### src/rtl/cond_exec_e_if.sv
// ----------------------------------------------------------------------------
// cond_exec_e_if
//   Bundle between the decode/hazard side and the execute-stage control block.
//   It carries the stage controls (en, flushE), the decoded control word
//   entering the D/E register, the combinational ALU flags, and the gated
//   execute-stage controls leaving the block.
//
//   Modports
//     master : pipeline side, drives decode controls and ALUFlags, observes the
//              gated E-stage outputs.
//     slave  : cond_exec_e, consumes the decode controls and drives the outputs.
//
//   Signals
//     en, flushE            stage enable (0 = stall) / synchronous bubble insert
//     PCSrcD .. CondD       decoded control word for the instruction entering E
//     ALUFlags              {N,Z,C,V} produced by the execute ALU this cycle
//     PCSrcE .. BranchTakenE gated side-effecting controls
//     MemtoRegE             ungated registered MemtoReg
//     CondExE               condition passed for the instruction now in E
//     FlagsE                architectural flags register {N,Z,C,V}
// ----------------------------------------------------------------------------
interface cond_exec_e_if #(
  parameter int COND_W = 4,
  parameter int FLAG_W = 4
);
  // Stage control
  logic              en;
  logic              flushE;

  // Decode-side control word
  logic              PCSrcD;
  logic              RegWriteD;
  logic              MemtoRegD;
  logic              MemWriteD;
  logic              BranchD;
  logic [1:0]        FlagWriteD;
  logic [COND_W-1:0] CondD;

  // Combinational flags from the execute ALU
  logic [FLAG_W-1:0] ALUFlags;

  // Execute-side results
  logic              PCSrcE;
  logic              RegWriteE;
  logic              MemtoRegE;
  logic              MemWriteE;
  logic              BranchTakenE;
  logic              CondExE;
  logic [FLAG_W-1:0] FlagsE;

  modport master (
    output en, flushE,
    output PCSrcD, RegWriteD, MemtoRegD, MemWriteD, BranchD, FlagWriteD, CondD,
    output ALUFlags,
    input  PCSrcE, RegWriteE, MemtoRegE, MemWriteE, BranchTakenE, CondExE, FlagsE
  );

  modport slave (
    input  en, flushE,
    input  PCSrcD, RegWriteD, MemtoRegD, MemWriteD, BranchD, FlagWriteD, CondD,
    input  ALUFlags,
    output PCSrcE, RegWriteE, MemtoRegE, MemWriteE, BranchTakenE, CondExE, FlagsE
  );
endinterface

### src/rtl/cond_exec_e.sv
// ----------------------------------------------------------------------------
// cond_exec_e
//   Execute-stage control block of the 5-stage pipeline.
//   - Holds the decode-to-execute control register (D/E).
//   - Holds the architectural NZCV flags register.
//   - Evaluates the registered condition field against the current flags and
//     gates the side-effecting controls (PC write, register write, memory
//     write, branch taken). The gated outputs feed the E/M register and the
//     hazard unit directly, so they are combinational from the registers.
//
//   Ports
//     clk    : rising-edge clock for all state
//     reset  : asynchronous, active-high clear of the D/E register and flags
//     bus    : cond_exec_e_if.slave (see interface header for signal list)
// ----------------------------------------------------------------------------
module cond_exec_e #(
  parameter int COND_W = 4,
  parameter int FLAG_W = 4
) (
  input  logic          clk,
  input  logic          reset,
  cond_exec_e_if.slave  bus
);

  // --------------------------------------------------------------------------
  // Condition field encoding
  // --------------------------------------------------------------------------
  typedef enum logic [COND_W-1:0] {
    CondEq = 4'd0,   // Z
    CondNe = 4'd1,   // !Z
    CondCs = 4'd2,   // C
    CondCc = 4'd3,   // !C
    CondMi = 4'd4,   // N
    CondPl = 4'd5,   // !N
    CondVs = 4'd6,   // V
    CondVc = 4'd7,   // !V
    CondHi = 4'd8,   // C & !Z
    CondLs = 4'd9,   // !C | Z
    CondGe = 4'd10,  // N == V
    CondLt = 4'd11,  // N != V
    CondGt = 4'd12,  // !Z & (N == V)
    CondLe = 4'd13,  // Z | (N != V)
    CondAl = 4'd14,  // always
    CondNv = 4'd15   // reserved: never executes
  } condCode_t;

  // Bit positions inside the {N,Z,C,V} flags vector
  localparam int NBit = FLAG_W - 1;
  localparam int ZBit = FLAG_W - 2;
  localparam int CBit = FLAG_W - 3;
  localparam int VBit = FLAG_W - 4;

  // --------------------------------------------------------------------------
  // D/E control register
  // --------------------------------------------------------------------------
  typedef struct packed {
    logic              pcSrc;
    logic              regWrite;
    logic              memtoReg;
    logic              memWrite;
    logic              branch;
    logic [1:0]        flagWrite;   // [1] updates N,Z; [0] updates C,V
    logic [COND_W-1:0] cond;
  } deCtrl_t;

  deCtrl_t           deReg;
  deCtrl_t           deNext;
  logic [FLAG_W-1:0] flagsReg;
  logic              condEx;

  assign deNext = '{
    pcSrc:     bus.PCSrcD,
    regWrite:  bus.RegWriteD,
    memtoReg:  bus.MemtoRegD,
    memWrite:  bus.MemWriteD,
    branch:    bus.BranchD,
    flagWrite: bus.FlagWriteD,
    cond:      bus.CondD
  };

  // A flush loads an all-zero word: every control bit off and Cond = EQ.
  // It wins over a stall so a bubble can be inserted while the stage is held.
  // NOTE: state registers use non-blocking assignments so every flop samples
  // the pre-edge value of its neighbours, independent of statement order.
  always_ff @(posedge clk or posedge reset) begin
    if (reset) begin
      deReg <= '0;
    end else if (bus.flushE) begin
      deReg <= '0;
    end else if (bus.en) begin
      deReg <= deNext;
    end
  end

  // --------------------------------------------------------------------------
  // Condition evaluation on the registered Cond and the current (pre-update)
  // flags. There is deliberately no forwarding from ALUFlags: a flag setter
  // is visible to the following instruction one cycle later.
  // --------------------------------------------------------------------------
  logic flagN, flagZ, flagC, flagV;

  assign flagN = flagsReg[NBit];
  assign flagZ = flagsReg[ZBit];
  assign flagC = flagsReg[CBit];
  assign flagV = flagsReg[VBit];

  // NOTE: condEx gets a default before the case so every path assigns it and
  // no latch is inferred even if the case list were ever incomplete.
  always_comb begin
    condEx = 1'b0;
    case (deReg.cond)
      CondEq:  condEx = flagZ;
      CondNe:  condEx = ~flagZ;
      CondCs:  condEx = flagC;
      CondCc:  condEx = ~flagC;
      CondMi:  condEx = flagN;
      CondPl:  condEx = ~flagN;
      CondVs:  condEx = flagV;
      CondVc:  condEx = ~flagV;
      CondHi:  condEx = flagC & ~flagZ;
      CondLs:  condEx = ~flagC | flagZ;
      CondGe:  condEx = (flagN == flagV);
      CondLt:  condEx = (flagN != flagV);
      CondGt:  condEx = ~flagZ & (flagN == flagV);
      CondLe:  condEx = flagZ | (flagN != flagV);
      CondAl:  condEx = 1'b1;
      CondNv:  condEx = 1'b0;
      default: condEx = 1'b0;
    endcase
  end

  // --------------------------------------------------------------------------
  // Flags register
  //   Updated only by an executing (condition-passed) instruction while the
  //   stage advances. Holding during a stall guarantees a stalled setter
  //   writes the flags exactly once, on the edge where it finally leaves E.
  //   This is independent of flushE: on a flush edge the departing
  //   instruction still updates the flags and the bubble enters behind it.
  // --------------------------------------------------------------------------
  always_ff @(posedge clk or posedge reset) begin
    if (reset) begin
      flagsReg <= '0;
    end else if (bus.en && condEx) begin
      if (deReg.flagWrite[1]) begin
        flagsReg[NBit] <= bus.ALUFlags[NBit];
        flagsReg[ZBit] <= bus.ALUFlags[ZBit];
      end
      if (deReg.flagWrite[0]) begin
        flagsReg[CBit] <= bus.ALUFlags[CBit];
        flagsReg[VBit] <= bus.ALUFlags[VBit];
      end
    end
  end

  // --------------------------------------------------------------------------
  // Outputs: zero-latency gating from the register outputs. MemtoReg has no
  // side effect of its own (it only selects the writeback source), so it is
  // passed through ungated.
  // --------------------------------------------------------------------------
  assign bus.PCSrcE       = deReg.pcSrc    & condEx;
  assign bus.RegWriteE    = deReg.regWrite & condEx;
  assign bus.MemWriteE    = deReg.memWrite & condEx;
  assign bus.BranchTakenE = deReg.branch   & condEx;
  assign bus.MemtoRegE    = deReg.memtoReg;
  assign bus.CondExE      = condEx;
  assign bus.FlagsE       = flagsReg;

endmodule
### src/flat_wrapper.sv
// flat-port wrapper written by rule: the top's interface ports become plain ports
module cond_exec_e_flat 
#(
  parameter int COND_W = 4,
  parameter int FLAG_W = 4
)
  (clk, reset, bus_en, bus_flushE, bus_PCSrcD, bus_RegWriteD, bus_MemtoRegD, bus_MemWriteD, bus_BranchD, bus_FlagWriteD, bus_CondD, bus_ALUFlags, bus_PCSrcE, bus_RegWriteE, bus_MemtoRegE, bus_MemWriteE, bus_BranchTakenE, bus_CondExE, bus_FlagsE);
  cond_exec_e_if #(.COND_W(COND_W), .FLAG_W(FLAG_W)) bus_i ();
  input  logic clk;
  input  logic reset;
  input wire logic [$bits(bus_i.en)-1:0] bus_en;
  input wire logic [$bits(bus_i.flushE)-1:0] bus_flushE;
  input wire logic [$bits(bus_i.PCSrcD)-1:0] bus_PCSrcD;
  input wire logic [$bits(bus_i.RegWriteD)-1:0] bus_RegWriteD;
  input wire logic [$bits(bus_i.MemtoRegD)-1:0] bus_MemtoRegD;
  input wire logic [$bits(bus_i.MemWriteD)-1:0] bus_MemWriteD;
  input wire logic [$bits(bus_i.BranchD)-1:0] bus_BranchD;
  input wire logic [$bits(bus_i.FlagWriteD)-1:0] bus_FlagWriteD;
  input wire logic [$bits(bus_i.CondD)-1:0] bus_CondD;
  input wire logic [$bits(bus_i.ALUFlags)-1:0] bus_ALUFlags;
  output wire logic [$bits(bus_i.PCSrcE)-1:0] bus_PCSrcE;
  output wire logic [$bits(bus_i.RegWriteE)-1:0] bus_RegWriteE;
  output wire logic [$bits(bus_i.MemtoRegE)-1:0] bus_MemtoRegE;
  output wire logic [$bits(bus_i.MemWriteE)-1:0] bus_MemWriteE;
  output wire logic [$bits(bus_i.BranchTakenE)-1:0] bus_BranchTakenE;
  output wire logic [$bits(bus_i.CondExE)-1:0] bus_CondExE;
  output wire logic [$bits(bus_i.FlagsE)-1:0] bus_FlagsE;
  assign bus_i.en = bus_en;
  assign bus_i.flushE = bus_flushE;
  assign bus_i.PCSrcD = bus_PCSrcD;
  assign bus_i.RegWriteD = bus_RegWriteD;
  assign bus_i.MemtoRegD = bus_MemtoRegD;
  assign bus_i.MemWriteD = bus_MemWriteD;
  assign bus_i.BranchD = bus_BranchD;
  assign bus_i.FlagWriteD = bus_FlagWriteD;
  assign bus_i.CondD = bus_CondD;
  assign bus_i.ALUFlags = bus_ALUFlags;
  assign bus_PCSrcE = bus_i.PCSrcE;
  assign bus_RegWriteE = bus_i.RegWriteE;
  assign bus_MemtoRegE = bus_i.MemtoRegE;
  assign bus_MemWriteE = bus_i.MemWriteE;
  assign bus_BranchTakenE = bus_i.BranchTakenE;
  assign bus_CondExE = bus_i.CondExE;
  assign bus_FlagsE = bus_i.FlagsE;
  cond_exec_e #(.COND_W(COND_W), .FLAG_W(FLAG_W)) u_core (.clk(clk), .reset(reset), .bus(bus_i));
endmodule
### config.mk
export PLATFORM = ihp-sg13g2
export DESIGN_NAME = cond_exec_e_flat
export DESIGN_NICKNAME = d
export VERILOG_FILES = /design/src/rtl/cond_exec_e_if.sv /design/src/rtl/cond_exec_e.sv /design/src/flat_wrapper.sv
export SDC_FILE = /design/constraint.sdc
export NUM_CORES = 1
export LEC_CHECK = 0
export CAP_MARGIN = 25
export CORE_MARGIN = 17
export CORE_UTILIZATION = 35
export DETAILED_ROUTE_END_ITERATION = 8
export DONT_BUFFER_PORTS = 1
export MAX_ROUTING_LAYER = Metal4
export SETUP_SLACK_MARGIN = 0.4
export SYNTH_ARGS = -nofsm -noshare
export SYNTH_HDL_FRONTEND = slang
export SYNTH_SLANG_ARGS = --single-unit
### constraint.sdc
create_clock -name clk -period 2.65 [get_ports clk]
set_input_delay 0.265 -clock clk [delete_from_list [all_inputs] [get_ports clk]]
set_output_delay 0.265 -clock clk [all_outputs]
set_load 0.02 [all_outputs]
# Word level (Yosys, flattened, before mapping)
# Cells that the tools add are included.
# totals
register_bits,15
input_bits,19
out_inout_bits,10
# classes
mux,3
bitwise_logic,12
n_eq_ne,17
reduce_logical,5
# ops
operator,count
$eq A4 B4 Y1 const B,8
$mux W11,2
$eq A4 B3 Y1 const B,4
$pmux W1 S16,1
$eq A4 B2 Y1 const B,2
$and A1 B1 Y1,6
$eq A4 B1 Y1 const B,1
$logic_not A4 Y1,1
$not A1 Y1,4
$reduce_and A2 Y1,2
$or A1 B1 Y1,2
$reduce_bool A2 Y1,1
$eq A1 B1 Y1,1
$logic_and A1 B1 Y1,1
$ne A1 B1 Y1,1

# Logic depth before layout (Yosys ltp)
# Gate-level depths: netlist (run 1).
# depth
ltp_word,5
depth_mapped,6
depth_no_buf,6

# Worst setup path after synthesis (run 1)
# Ideal clock, no wire load.
# synth_timing
kind,reg2out
start,"register u_core.flagsReg[3], in the netlist u_core.bus.FlagsE[3]"
end,output port bus_BranchTakenE
n_path_buf,0
slack_ns,1.314
stages_incl_launch_ff,7
required_ns,2.385
arrival_ns,1.071
cell_sequence,dfrbpq_1 -> xnor2_1 -> or3_1 -> nand3_1 -> a221oi_1 -> nor2_1 -> nor2b_1
# synth_between
elab_chain_len,4
word_cells_on_any_way,7
classes_between,eq/ne (2); mux (1); bitwise (4)
# synth_rtl
element,line,source
from (decl),cond_exec_e.sv:68,logic [FLAG_W-1:0] flagsReg;
"from (signal, indexed assignment)",cond_exec_e.sv:145,flagsReg[NBit] <= bus.ALUFlags[NBit];
"from (signal, indexed assignment)",cond_exec_e.sv:146,flagsReg[ZBit] <= bus.ALUFlags[ZBit];
"from (signal, indexed assignment)",cond_exec_e.sv:149,flagsReg[CBit] <= bus.ALUFlags[CBit];
$ne A1 B1 Y1 or $eq A1 B1 Y1 (tied branches),--,
$or A1 B1 Y1 or $and A1 B1 Y1 (tied branches),"cond_exec_e.sv:125, cond_exec_e.sv:124",
$pmux W1 S16 (*),cond_exec_e.sv:111,case (deReg.cond)
$and A1 B1 Y1 (*),cond_exec_e.sv:163,assign bus.BranchTakenE = deReg.branch & condEx;
to (decl),flat_wrapper.sv:25,output wire logic [$bits(bus_i.BranchTakenE)-1:0] bus_BranchTakenE;
# Every way passes the cells marked *; elsewhere a longest branch is shown, timed or not.

# Worst setup path after layout (run 1)
# layout_timing
start,"register u_core.flagsReg[3], in the netlist u_core.bus.FlagsE[3]"
end,output port bus_MemWriteE
# layout_between
elab_chain_len,4
word_cells_on_any_way,7
classes_between,eq/ne (2); mux (1); bitwise (4)
# layout_rtl
element,line,source
$ne A1 B1 Y1 or $eq A1 B1 Y1 (tied branches),--,
$or A1 B1 Y1 or $and A1 B1 Y1 (tied branches),"cond_exec_e.sv:125, cond_exec_e.sv:124",
$pmux W1 S16 (*),cond_exec_e.sv:111,
$and A1 B1 Y1 (*),cond_exec_e.sv:162,assign bus.MemWriteE = deReg.memWrite & condEx;
to (decl),flat_wrapper.sv:24,output wire logic [$bits(bus_i.MemWriteE)-1:0] bus_MemWriteE;
# Marks and branches as above.

==> run summary, run 1 <==
=================================================================================
Hold path depth ....................................................            1
Unique cell type count in the Yosys netlist ........................           18
Total congestion overflow after global routing .....................            0
Count of endpoints failing hold in the final timing report .........            0
Hold buffer count at cts ...........................................            0
Slowest cell on the critical path ..................................     dfrbpq_1
Worst slew margin relative to its limit ............................       91.12%
Clk sink count .....................................................           15
Cell Area, Synth ................................................... 0.001450 mm2
Synth warnings .....................................................            1
Cells along the critical path ...................................... xnor2_1 > or3_1 > nand3_1 > a221oi_1 > nor2_1 > nor2b_1
Depth of the worst register-to-register path .......................            6
Clock slew seen by the registers of the worst setup and hold paths .      0.05 ns
Maximum clock skew at final layout .................................  0.002524 ns
Mean post-synth cell area ..........................................    15.76 um2
Starting utilization of the core area ..............................       37.55%
Via count of the first global-routing pass .........................          646
I/O pin total ......................................................           29
Max-fanout violation count .........................................            0
Slack of the critical path .........................................    0.9466 ns
# port buffers .....................................................            0
Number of antenna diodes ...........................................            0
Overall via count from detail_route ................................          611
Post-detailed-route DRC marker count ...............................            0
Wire length of the first global-routing pass .......................      4190 um
Post-Route WL ......................................................      2682 um
FF-to-FF setup slack ...............................................      1.33 ns
Placer Congestion ..................................................       0.6476
Syn nets ...........................................................          111
Final Setup Violations .............................................            0
Pin count of the biggest net entering global routing ...............           25
Number of instances in the synthesized netlist .....................           92
Part of the cycle the worst path needs .............................       64.28%
Slowest stage delay, CP ............................................      0.29 ns
Metal3 WL ..........................................................      1319 um
Category of the worst setup path capture point .....................   output pin
Horiz. Die Dim .....................................................     98.36 um
Sum of Metal4 wire segment lengths after detailed routing ..........        85 um
Hold EP ............................................................ u_core.deReg[3]
Routed length per instance .........................................     27.94 um
Multi-input logic area .............................................    655.0 um2
First-pass DRT Iterations ..........................................            6
Fraction of final layout cells sized beyond drive strength 1 .......       6.250%
Core Region ........................................................ 0.003861 mm2
Post-synthesis sequential area ratio ...............................       50.69%
Required @ worst endpoint ..........................................      2.38 ns
Type of the worst setup path .......................................      reg2out
Total routing resource utilization after global routing ............       5.932%
Post-synthesis sequential element count ............................           15
Status ............................................................. finished clean
Min Tclk post-route ................................................     1.703 ns
Leakage dissipation ................................................     152.9 nW
Tap cells ..........................................................            0
Detail-routed via count per cell ...................................        6.365
Worst IR drop on VDD ...............................................   0.001336 V
Most frequent cells in the layout .................................. a21oi_1 (15), dfrbpq_1 (15), nand2_1 (14), nand2b_1 (13), inv_1 (8)
Origin of the critical flop-to-flop path ........................... u_core.bus.FlagsE[3]
Setup repair after global routing missed its margin ................        false
Max Transition Viols Final .........................................            0
Number of antenna violations at the first check in global routing ..            0
Number of setup buffers added after CTS ............................            0
Min-delay src ......................................................   bus_flushE
Initial drt markers ................................................           88
Area growth from synthesis to final layout .........................       2.503%
Post-route Metal2 wirelength .......................................      1276 um
Clock tree from TritonCTS ..........................................         done
Max cap viols ......................................................            0
Hold Path Class ....................................................       in2reg
Clock network latency to the later pin of the worst-skew pair ......      0.18 ns
Critical path launch point type ....................................         flop
Max frequency ......................................................   0.5871 GHz
Remaining antenna violation count ..................................            0
Floorplan die height ...............................................     98.36 um
Layout filler cell count ...........................................          248
Number of nets in the layout .......................................          116
Post-cts repair resize count .......................................            0
Reg2Reg Capture Point .............................................. u_core.bus.FlagsE[0]
Longest Clk Path Bufs ..............................................            2
Post-Place Worst Slack .............................................     1.118 ns
Post-DP HPWL .......................................................      2073 um
Placement Rows .....................................................           16
Final total negative setup slack ...................................         0 ns
Clock buffers created by TritonCTS .................................            5
Clock root buffer ..................................................        buf_2
Worst-margin pin slew ..............................................    0.2227 ns
Sequential cell area in the final layout ...........................    734.8 um2
CTS H-tree depth ...................................................            2
Power density of the placed cells .................................. 398.7 mW/mm2
Floorplan die area ................................................. 0.009675 mm2
CP max FO ..........................................................            5
Arr. time, crit path ...............................................      1.44 ns
=================================================================================
## state kept, by name, summed over array words and instances (netlist names)
register / cells
u_core.bus.FlagsE: 4
u_core.bus.MemtoRegE: 1
u_core.deReg: 10
## stage by stage
stage | cell area (um2) | power [mW] | hold slack (ns) | utilization (%) | std cells
finish | 1486 | 0.5925 | 0.1346 | 38.49 | 96
global route | 1486 | 0.6249 | 0.1080 | 38.49 | 96
CTS | 1486 | 0.5985 | 0.1268 | 38.49 | 96
detailed placement | 1435 | 0.5096 | 0.2884 | 37.17 | 90
global placement | 1435 | 0.5064 | 0.2854 | 37.17 | 90
floorplan | 1450 | 0.4856 | 0.2733 | - | 92
## cell usage after synthesis
cell type | instances | area, um2
dfrbpq_1 | 15 | 734.8
nand2b_1 | 13 | 117.9
mux2_2 | 1 | 19.96
mux2_1 | 4 | 72.58
xnor2_1 | 1 | 14.52
nor2_1 | 1 | 7.258
nor2b_1 | 6 | 54.43
inv_1 | 7 | 38.10
buf_1 | 3 | 21.77
nand3_1 | 1 | 9.072
and2_1 | 2 | 18.14
nand4_1 | 1 | 10.89
o21ai_1 | 2 | 18.14
a22oi_1 | 3 | 32.55
or3_1 | 1 | 12.70
nand2_1 | 14 | 101.6
a221oi_1 | 2 | 29.03
a21oi_1 | 15 | 136.1
## worst max-delay path, delay by kind of cell, from the launching register on
family           cells  cell delay (ns)
AND/OR/NAND/NOR      4             0.56
flip-flops           1             0.29
AO/OA/AOI/OAI        1             0.24
XOR/XNOR             1             0.17
## cell families after synthesis
group / Yosys count / synth area share (%)
simple gates: 39 / 22.91
compound gates: 22 / 14.89
flops: 15 / 50.69
buf+inv: 10 / 4.130
mux: 5 / 6.383
xor+xnor: 1 / 1.001
## routing by layer
layer | part of all wire [%] | vias up | GRT usage, %
Metal2 | 48 | 269 | 10.33
Metal4 | 3.2 | 0 | 0
Metal3 | 49 | 16 | 7.079
Metal1 | - | 326 | -
Metal5 | 0 | - | -
## how the worst max path moves through the flow
| stage | to | cells past startpoint | from |
|---|---|---|---|
| 5_1_grt | bus_BranchTakenE | 6 | u_core.bus.FlagsE[0] |
| 3_5_place_dp | bus_MemWriteE | 6 | u_core.bus.FlagsE[0] |
| 6_report | bus_MemWriteE | 6 | u_core.bus.FlagsE[3] |
| 4_1_cts | bus_MemWriteE | 6 | u_core.bus.FlagsE[0] |
| 3_3_place_gp | bus_MemWriteE | 6 | u_core.bus.FlagsE[3] |
| 2_1_floorplan | bus_BranchTakenE | 6 | u_core.bus.FlagsE[3] |
## report_power, final
part           internal, mW  total, mW  switching [mW]
Clock                0.0384     0.0888          0.0502
Sequential            0.354      0.401          0.0471
Combinational        0.0510      0.102          0.0513
Total                 0.444      0.592           0.149
## cell type report
cell class              instances  share of cell area, %
clock inverters                 1                 0.3663
clock buffers                   5                  3.053
inverters                       7                  2.564
repair buffers                  1                 0.4884
flip-flops and latches         15                  49.45
multi-input cells              67                  44.08
Power figures use the tool's default switching activity.
==> run 2, diff against run 1 <==
- ABC_AREA: unset -> 1
- clock period: 2.65 -> 1.4 ns (I/O delays scaled with it)
==> run 2 against run 1 <==
- count of clock-buffer cells in the layout is 2 higher
- clock skew rose by 0.0044 ns
- worst hold slack got worse by 0.085 ns
- global-route usage increased by 0.31 points
- non-clock buffer count grew 10
- clock power increased by 120%
- first-iteration DRC count is 24% lower
- routed wire length up 12%
- register-to-register slack got worse by 1.1 ns
==> run summary, run 2 <==
=================================================================================
Final Setup Violations .............................................            0   unchanged
Arr. time, crit path ...............................................      1.12 ns   -0.32 ns
Clk sink count .....................................................           15   unchanged
Share of total power consumed by net switching .....................       28.19%   +3.1 points
Status ............................................................. finished clean
Category of the worst setup path capture point .....................   output pin
Count of endpoints failing hold in the final timing report .........            0   unchanged
Number of nets in the layout .......................................          147   +27%
Overall via count from detail_route ................................          729   +19%
Setup repair after global routing missed its margin ................         true
Mean post-synth cell area ..........................................    14.05 um2   -11%
Required @ worst endpoint ..........................................      1.26 ns   -1.12 ns
Part of the cycle the worst path needs .............................       89.83%
Core Region ........................................................ 0.004318 mm2   +12%
Cell type contributing the most total cell area after synthesis ....     dfrbpq_1
WP buf/inv .........................................................            2   +2
Path length in cells of the critical path ..........................            8   +2
Most flop-heavy register ........................................... u_core.deReg
Floorplan die height ...............................................     101.7 um   +3.3%
CP delay by family, top ............................................ simple AND/OR/NAND/NOR gates
Final design utilization ...........................................       40.00%   +1.5 points
Clock root buffer ..................................................        buf_2
Longest Clk Path Bufs ..............................................            2   unchanged
Post-synthesis sequential area ratio ...............................       45.87%   -4.8 points
Wire length of the first global-routing pass .......................      4960 um   +18%
Internal power .....................................................    0.9326 mW   +110%
Xor-xnor portion of the synthesized cell area ......................       1.812%   +0.81 points
Via count of the first global-routing pass .........................          763   +18%
Hold Path Class ....................................................       in2reg
Max-fanout violation count .........................................            0   unchanged
Depth of the worst register-to-register path .......................           11   +5
Detail-routed via count per cell ...................................        5.651   -11%
Max cap viols ......................................................            0   unchanged
Main combinational cell family by area after synthesis ............. simple AND/OR/NAND/NOR gates
Placement Rows .....................................................           17   +1
Unique cell type count in the Yosys netlist ........................           19   +1
Slowest cell on the critical path ..................................     dfrbpq_2
Largest cells by area after synthesis .............................. dfrbpq_1 (46%), nand2_1 (16%), o21ai_1 (6.8%)
Number of antenna violations at the first check in global routing ..            0   unchanged
Most frequent cells after synthesis ................................ nand2_1 (36), dfrbpq_1 (15), inv_1 (15)
First-pass DRT Iterations ..........................................            2   -4
Pin count of the biggest net entering global routing ...............            9   -64%
Synth warnings .....................................................            1   unchanged
Type of the worst setup path .......................................      reg2out
Tap cells ..........................................................            0   unchanged
Placer Congestion ..................................................       0.6460   -0.25%
Max Transition Viols Final .........................................            0   unchanged
Post-detailed-route DRC marker count ...............................            0   unchanged
Endpoint of the most critical setup path ...........................   bus_PCSrcE
Main flop type after synthesis .....................................     dfrbpq_1
I/O pin total ......................................................           29   unchanged
Number of antenna diodes ...........................................            0   unchanged
Origin of the critical flop-to-flop path ........................... u_core.deReg[0]
Area growth from synthesis to final layout .........................       7.814%
Part of the power in the clock network .............................        14.8%   -0.2 points
Layout filler cell count ...........................................          289   +17%
Sequential cell area in the final layout ...........................    747.5 um2   +1.7%
Total routing resource utilization after global routing ............       6.241%   +0.31 points
Critical path launch point type ....................................         flop
Clock tree from TritonCTS ..........................................         done
Post-Route WL ......................................................      3013 um   +12%
Multiplexer fraction of the synthesized cell area ..................           0%   -6.4 points
CTS H-tree depth ...................................................            2   unchanged
Final total power ..................................................     1.299 mW   +120%
Final total negative setup slack ...................................         0 ns   unchanged
Area fraction of the dominant cell type after synthesis ............       45.87%   -4.8 points
Min Tclk post-route ................................................     1.258 ns
Filler-free cell count of the finished design ......................          129   +34%
Number of instances in the synthesized netlist .....................          114   +24%
Worst IR drop on VDD ...............................................   0.004544 V   +240%
Leakage dissipation ................................................     165.6 nW   +8.3%
Post-DP HPWL .......................................................      2301 um   +11%
Cell Area, Synth ................................................... 0.001602 mm2   +11%
Multi-input logic area .............................................    680.4 um2   +3.9%
# port buffers .....................................................            0   unchanged
Hold path depth ....................................................            2   +1
Starting utilization of the core area ..............................       37.10%   -0.45 points
Switching power total ..............................................    0.3661 mW   +150%
Area of all placed cells without fillers ........................... 0.001727 mm2   +16%
Remaining antenna violation count ..................................            0   unchanged
Routed length per instance .........................................     23.36 um   -16%
Clock slew seen by the registers of the worst setup and hold paths .      0.06 ns   about the same
Maximum clock skew at final layout .................................  0.006880 ns   +0.004356 ns
Syn nets ...........................................................          133   +20%
Fraction of final layout cells sized beyond drive strength 1 .......       21.71%   +15 points
Share of synthesized cell area in and, or, nand and nor gates ......       31.26%   +8.4 points
Post-synthesis sequential element count ............................           15   unchanged
DP Area ............................................................ 0.001571 mm2   +9.5%
Initial drt markers ................................................           67   -24%
Number of placed instances, taps included ..........................          116   +29%
Cells along the critical path ...................................... buf_2 > nor2_1 > nor3_1 > o21ai_1 > nand3_1 > nand2_2 > buf_8 > and2_2
Max frequency ......................................................   0.7952 GHz
Slowest stage delay, CP ............................................      0.24 ns   -0.05 ns
Most frequent cells in the layout .................................. nand2_1 (34), inv_1 (16), o21ai_1 (12), buf_1 (9), dfrbpq_1 (8)
Combinational group share of total power ...........................        24.8%   +7.5 points
Total congestion overflow after global routing .....................            0   unchanged
Worst-margin pin slew ..............................................    0.2215 ns   -0.001156 ns
Clock buffers created by TritonCTS .................................            5   unchanged
Horiz. Die Dim .....................................................     101.7 um   +3.3%
Worst slew margin relative to its limit ............................       91.17%   about the same
Reg2Reg Capture Point .............................................. u_core.bus.FlagsE[0]
Power density of the placed cells .................................. 751.9 mW/mm2   +89%
Share of total power in sequential cells ...........................        60.4%   -7.3 points
Floorplan die area .................................................  0.01033 mm2   +6.8%
CP max FO ..........................................................            7   +2
Clock network latency to the later pin of the worst-skew pair ......      0.19 ns   about the same
Most used standard cell by instance count after synthesis ..........      nand2_1
Most common library cell in the layout ignoring fill and taps ......      nand2_1
Worst setup startpoint ............................................. u_core.deReg[0]
Synthesized-area fraction occupied by ao, oa, aoi and oai cells ....       8.494%   -6.4 points
Number of flip-flops under the largest register name ...............           10   unchanged
FF-to-FF setup slack ...............................................      0.20 ns   -1.13 ns
=================================================================================
run 2: timing repair:
action	4_1_cts	5_1_grt
setup buffers	4	1
setup endpoints to repair	9	9
hold endpoints to repair	0	0
pin swaps	4	1
resized for setup	12	3
hold buffers	0	0
run 2: cell type report:
type,count,area share (%)
clock buffer,7,3.466
clock inverter,1,0.3151
inverter,17,6.828
multi-input combinational,78,39.39
sequential,15,43.28
timing repair buffer,11,6.723
run 2: how the worst min path moves through the flow:
stage / startpoint / endpoint / slack, ns
after floorplan: bus_en / u_core.bus.FlagsE[2] / 0.25
after global placement: bus_BranchD / u_core.deReg[6] / 0.25
after detailed placement: bus_FlagWriteD[0] / u_core.deReg[4] / 0.26
after CTS: bus_FlagWriteD[0] / u_core.deReg[4] / 0.05
after global routing: bus_PCSrcD / u_core.deReg[10] / 0.03
final: bus_RegWriteD / u_core.deReg[9] / 0.05
run 2: per-stage QoR:
step           worst slack, ns  hold slack (ns)
2_1_floorplan           0.3957           0.2487
3_3_place_gp            0.2079           0.2524
3_5_place_dp            0.1830           0.2553
4_1_cts                 0.1320          0.04686
5_1_grt                0.02955          0.02535
6_report                0.1424          0.04924
run 2: power groups by stage:
stage               combinational, mW  sequential, mW  clock (mW)
finish                          0.322           0.785       0.192
global route                    0.360           0.799       0.221
CTS                             0.288           0.791       0.198
detailed placement              0.244           0.795           0
global placement                0.240           0.793           0
floorplan                       0.232           0.765           0
run 2: per-layer routing:
metal | up-vias | GRT usage [%] | part of all wire [%] | wire, um
Metal5 | - | - | 0 | 0
Metal4 | 0 | 0 | 0.66 | 20
Metal3 | 8 | 6.986 | 46 | 1391
Metal2 | 324 | 11.46 | 53 | 1601
Metal1 | 397 | - | - | -
run 2: kinds of logic (layout without fill, tap and decap cells):
kind of cell	count (synthesis)	count (layout)
AO/OA/AOI/OAI	15	15
flip-flops	15	15
AND/OR/NAND/NOR	61	61
XOR/XNOR	2	2
buffers and inverters	21	36
==> run 3, diff against run 2 <==
--- a/config.mk
+++ b/config.mk
@@ -6,5 +6,4 @@
 export NUM_CORES = 1
 export LEC_CHECK = 0
-export ABC_AREA = 1
 export CAP_MARGIN = 25
 export CORE_MARGIN = 17
==> constraint.sdc (replaced) <==
create_clock -name clk -period 1.4 [get_ports clk]
set_input_delay 0.14 -clock clk [delete_from_list [all_inputs] [get_ports clk]]
set_output_delay 0.14 -clock clk [all_outputs]
set_load 0.005 [all_outputs]
==> run 3 against run 2 <==
- die area is 6.4% lower
- non-clock buffer count up 1
- combinational power fell by 25%
- worst hold slack improved by 0.0032 ns
- global-route usage grew 0.12 points
- clock skew is 0.0049 ns higher
- first-iteration DRC count decreased by 18%
- cell count decreased by 16%
==> run summary, run 3 (synthesis gave the netlist of run 1 again) <==
=================================================================================
Status ............................................................. finished clean
Slack of the critical path .........................................   0.08843 ns   -0.05401 ns
Hold Path Class ....................................................       in2reg
Final design utilization ...........................................       42.06%   +2.1 points
Origin of the critical flop-to-flop path ........................... u_core.bus.FlagsE[0]
Remaining antenna violation count ..................................            0   unchanged
Detail-routed via count per cell ...................................        5.991   +6.0%
Clk sink count .....................................................           15   unchanged
Part of the cycle the worst path needs .............................       93.68%   +3.9 points
Category of the worst setup path capture point .....................   output pin
Number of flip-flops under the largest register name ...............           10   unchanged
Setup repair after global routing missed its margin ................         true
CP max FO ..........................................................            5   -2
Starting utilization of the core area ..............................       37.55%   +0.45 points
I/O pin total ......................................................           29   unchanged
Core Region ........................................................ 0.003861 mm2   -11%
Max-fanout violation count .........................................            0   unchanged
Clock network latency to the later pin of the worst-skew pair ......      0.19 ns   about the same
Required @ worst endpoint ..........................................      1.26 ns   about the same
# port buffers .....................................................            0   unchanged
Post-Route WL ......................................................      2934 um   -2.6%
Max Transition Viols Final .........................................            0   unchanged
Worst-margin pin slew ..............................................    0.1841 ns   -0.03740 ns
Initial drt markers ................................................           55   -18%
Min-delay src ...................................................... bus_MemtoRegD
Type of the worst setup path .......................................      reg2out
Arr. time, crit path ...............................................      1.17 ns   +0.05 ns
Fraction of final layout cells sized beyond drive strength 1 .......       15.60%   -6.1 points
Final Setup Violations .............................................            0   unchanged
Worst setup startpoint ............................................. u_core.bus.FlagsE[0]
Most flop-heavy register ........................................... u_core.deReg
Reg2Reg Capture Point .............................................. u_core.bus.FlagsE[3]
Maximum clock skew at final layout .................................   0.01178 ns   +0.004898 ns
Clock slew seen by the registers of the worst setup and hold paths .      0.05 ns   about the same
Critical path launch point type ....................................         flop
Total routing resource utilization after global routing ............       6.365%   +0.12 points
CTS H-tree depth ...................................................            2   unchanged
Longest Clk Path Bufs ..............................................            2   unchanged
Clock buffers created by TritonCTS .................................            5   unchanged
Placement Rows .....................................................           16   -1
Clock tree from TritonCTS ..........................................         done
Final total negative setup slack ...................................         0 ns   unchanged
Depth of the worst register-to-register path .......................            8   -3
Post-DP HPWL .......................................................      2059 um   -11%
Worst IR drop on VDD ...............................................   0.003934 V   -13%
Hold EP ............................................................ u_core.bus.MemtoRegE
Max frequency ......................................................   0.7624 GHz   -4.1%
Horiz. Die Dim .....................................................     98.36 um   -3.2%
Post-Place Worst Slack .............................................    0.1575 ns   -0.02555 ns
Power density of the placed cells .................................. 722.4 mW/mm2   -3.9%
Routed length per instance .........................................     26.92 um   +15%
Count of endpoints failing hold in the final timing report .........            0   unchanged
Floorplan die height ...............................................     98.36 um   -3.2%
Area growth from synthesis to final layout .........................       12.02%
Worst slew margin relative to its limit ............................       92.66%   +1.5 points
Most frequent cells in the layout .................................. nand2_1 (14), a21oi_1 (14), nand2b_1 (13), buf_1 (12), dfrbpq_1 (12)
FF-to-FF setup slack ...............................................      0.11 ns   -0.09 ns
Overall via count from detail_route ................................          653   -10%
Number of antenna diodes ...........................................            0   unchanged
Max cap viols ......................................................            0   unchanged
Number of antenna violations at the first check in global routing ..            0   unchanged
Number of nets in the layout .......................................          127   -14%
Wire length of the first global-routing pass .......................      4521 um   -8.9%
Leakage dissipation ................................................     143.7 nW   -13%
Clock root buffer ..................................................        buf_2
Post-detailed-route DRC marker count ...............................            0   unchanged
Via count of the first global-routing pass .........................          684   -10%
Placer Congestion ..................................................       0.6384   -1.2%
Total congestion overflow after global routing .....................            0   unchanged
Min Tclk post-route ................................................     1.312 ns   +0.05401 ns
Pin count of the biggest net entering global routing ...............           25   +16
Tap cells ..........................................................            0   unchanged
Floorplan die area ................................................. 0.009675 mm2   -6.4%
Hold path depth ....................................................            2   unchanged
First-pass DRT Iterations ..........................................            4   +2
=================================================================================
run 3: how the worst max path moves through the flow:
| stage | to | slack (ns) | cells after the start |
|---|---|---|---|
| after floorplan | u_core.bus.FlagsE[1] | 0.33 | 6 |
| after global placement | bus_MemWriteE | 0.18 | 6 |
| after detailed placement | bus_BranchTakenE | 0.16 | 6 |
| after CTS | bus_PCSrcE | 0.06 | 7 |
| after global routing | bus_CondExE | -0.07 | 7 |
| final | bus_BranchTakenE | 0.09 | 8 |
run 3: power by group:
part	total (mW)	switching, mW	internal, mW
combinational	0.243	0.112	0.131
clock	0.192	0.103	0.0887
sequential	0.738	0.0625	0.676
run 3: per-layer routing:
metal,routed length [um],global-route usage (%),vias up
Metal1,-,-,353
Metal2,1532,11.31,278
Metal3,1311,7.350,22
Metal4,91,0.1033,0
Metal5,0,-,-
run 3: worst max-delay path, stage by stage, from the launching register on:
cell      delay, ns
dfrbpq_2       0.22
xnor2_1        0.14
buf_1          0.09
nand2_1        0.04
nand3_1        0.09
a221oi_1       0.15
buf_2          0.12
nor2_2         0.08
nor2b_2        0.08
run 3: repair_timing:
| item | CTS | global route |
|---|---|---|
| hold buffers | 1 | 0 |
| resized for setup | 4 | 2 |
| setup buffers | 3 | 5 |
| hold endpoints to repair | 11 | 0 |
| endpoints found under the setup margin | 9 | 9 |
| pin swaps | 2 | 3 |
run 3: stage by stage:
| step | power (mW) | instances | hold slack [ns] | instance area (um2) |
|---|---|---|---|---|
| after global routing | 1.240 | 109 | 0.02880 | 1624 |
| after CTS | 1.157 | 103 | 0.05069 | 1573 |
| after floorplan | 0.8855 | 92 | 0.1927 | 1459 |
| final | 1.173 | 109 | 0.05243 | 1624 |
| after detailed placement | 0.9357 | 91 | 0.1978 | 1452 |
| after global placement | 0.9294 | 91 | 0.1970 | 1452 |
run 3: final cells by class:
class	count	area [um2]
flip-flops and latches	15	740.3
fillers	250	2237
clock buffers	7	59.88
clock inverters	1	5.443
inverters	7	38.10
multi-input cells	67	682.2
repair buffers	12	97.98
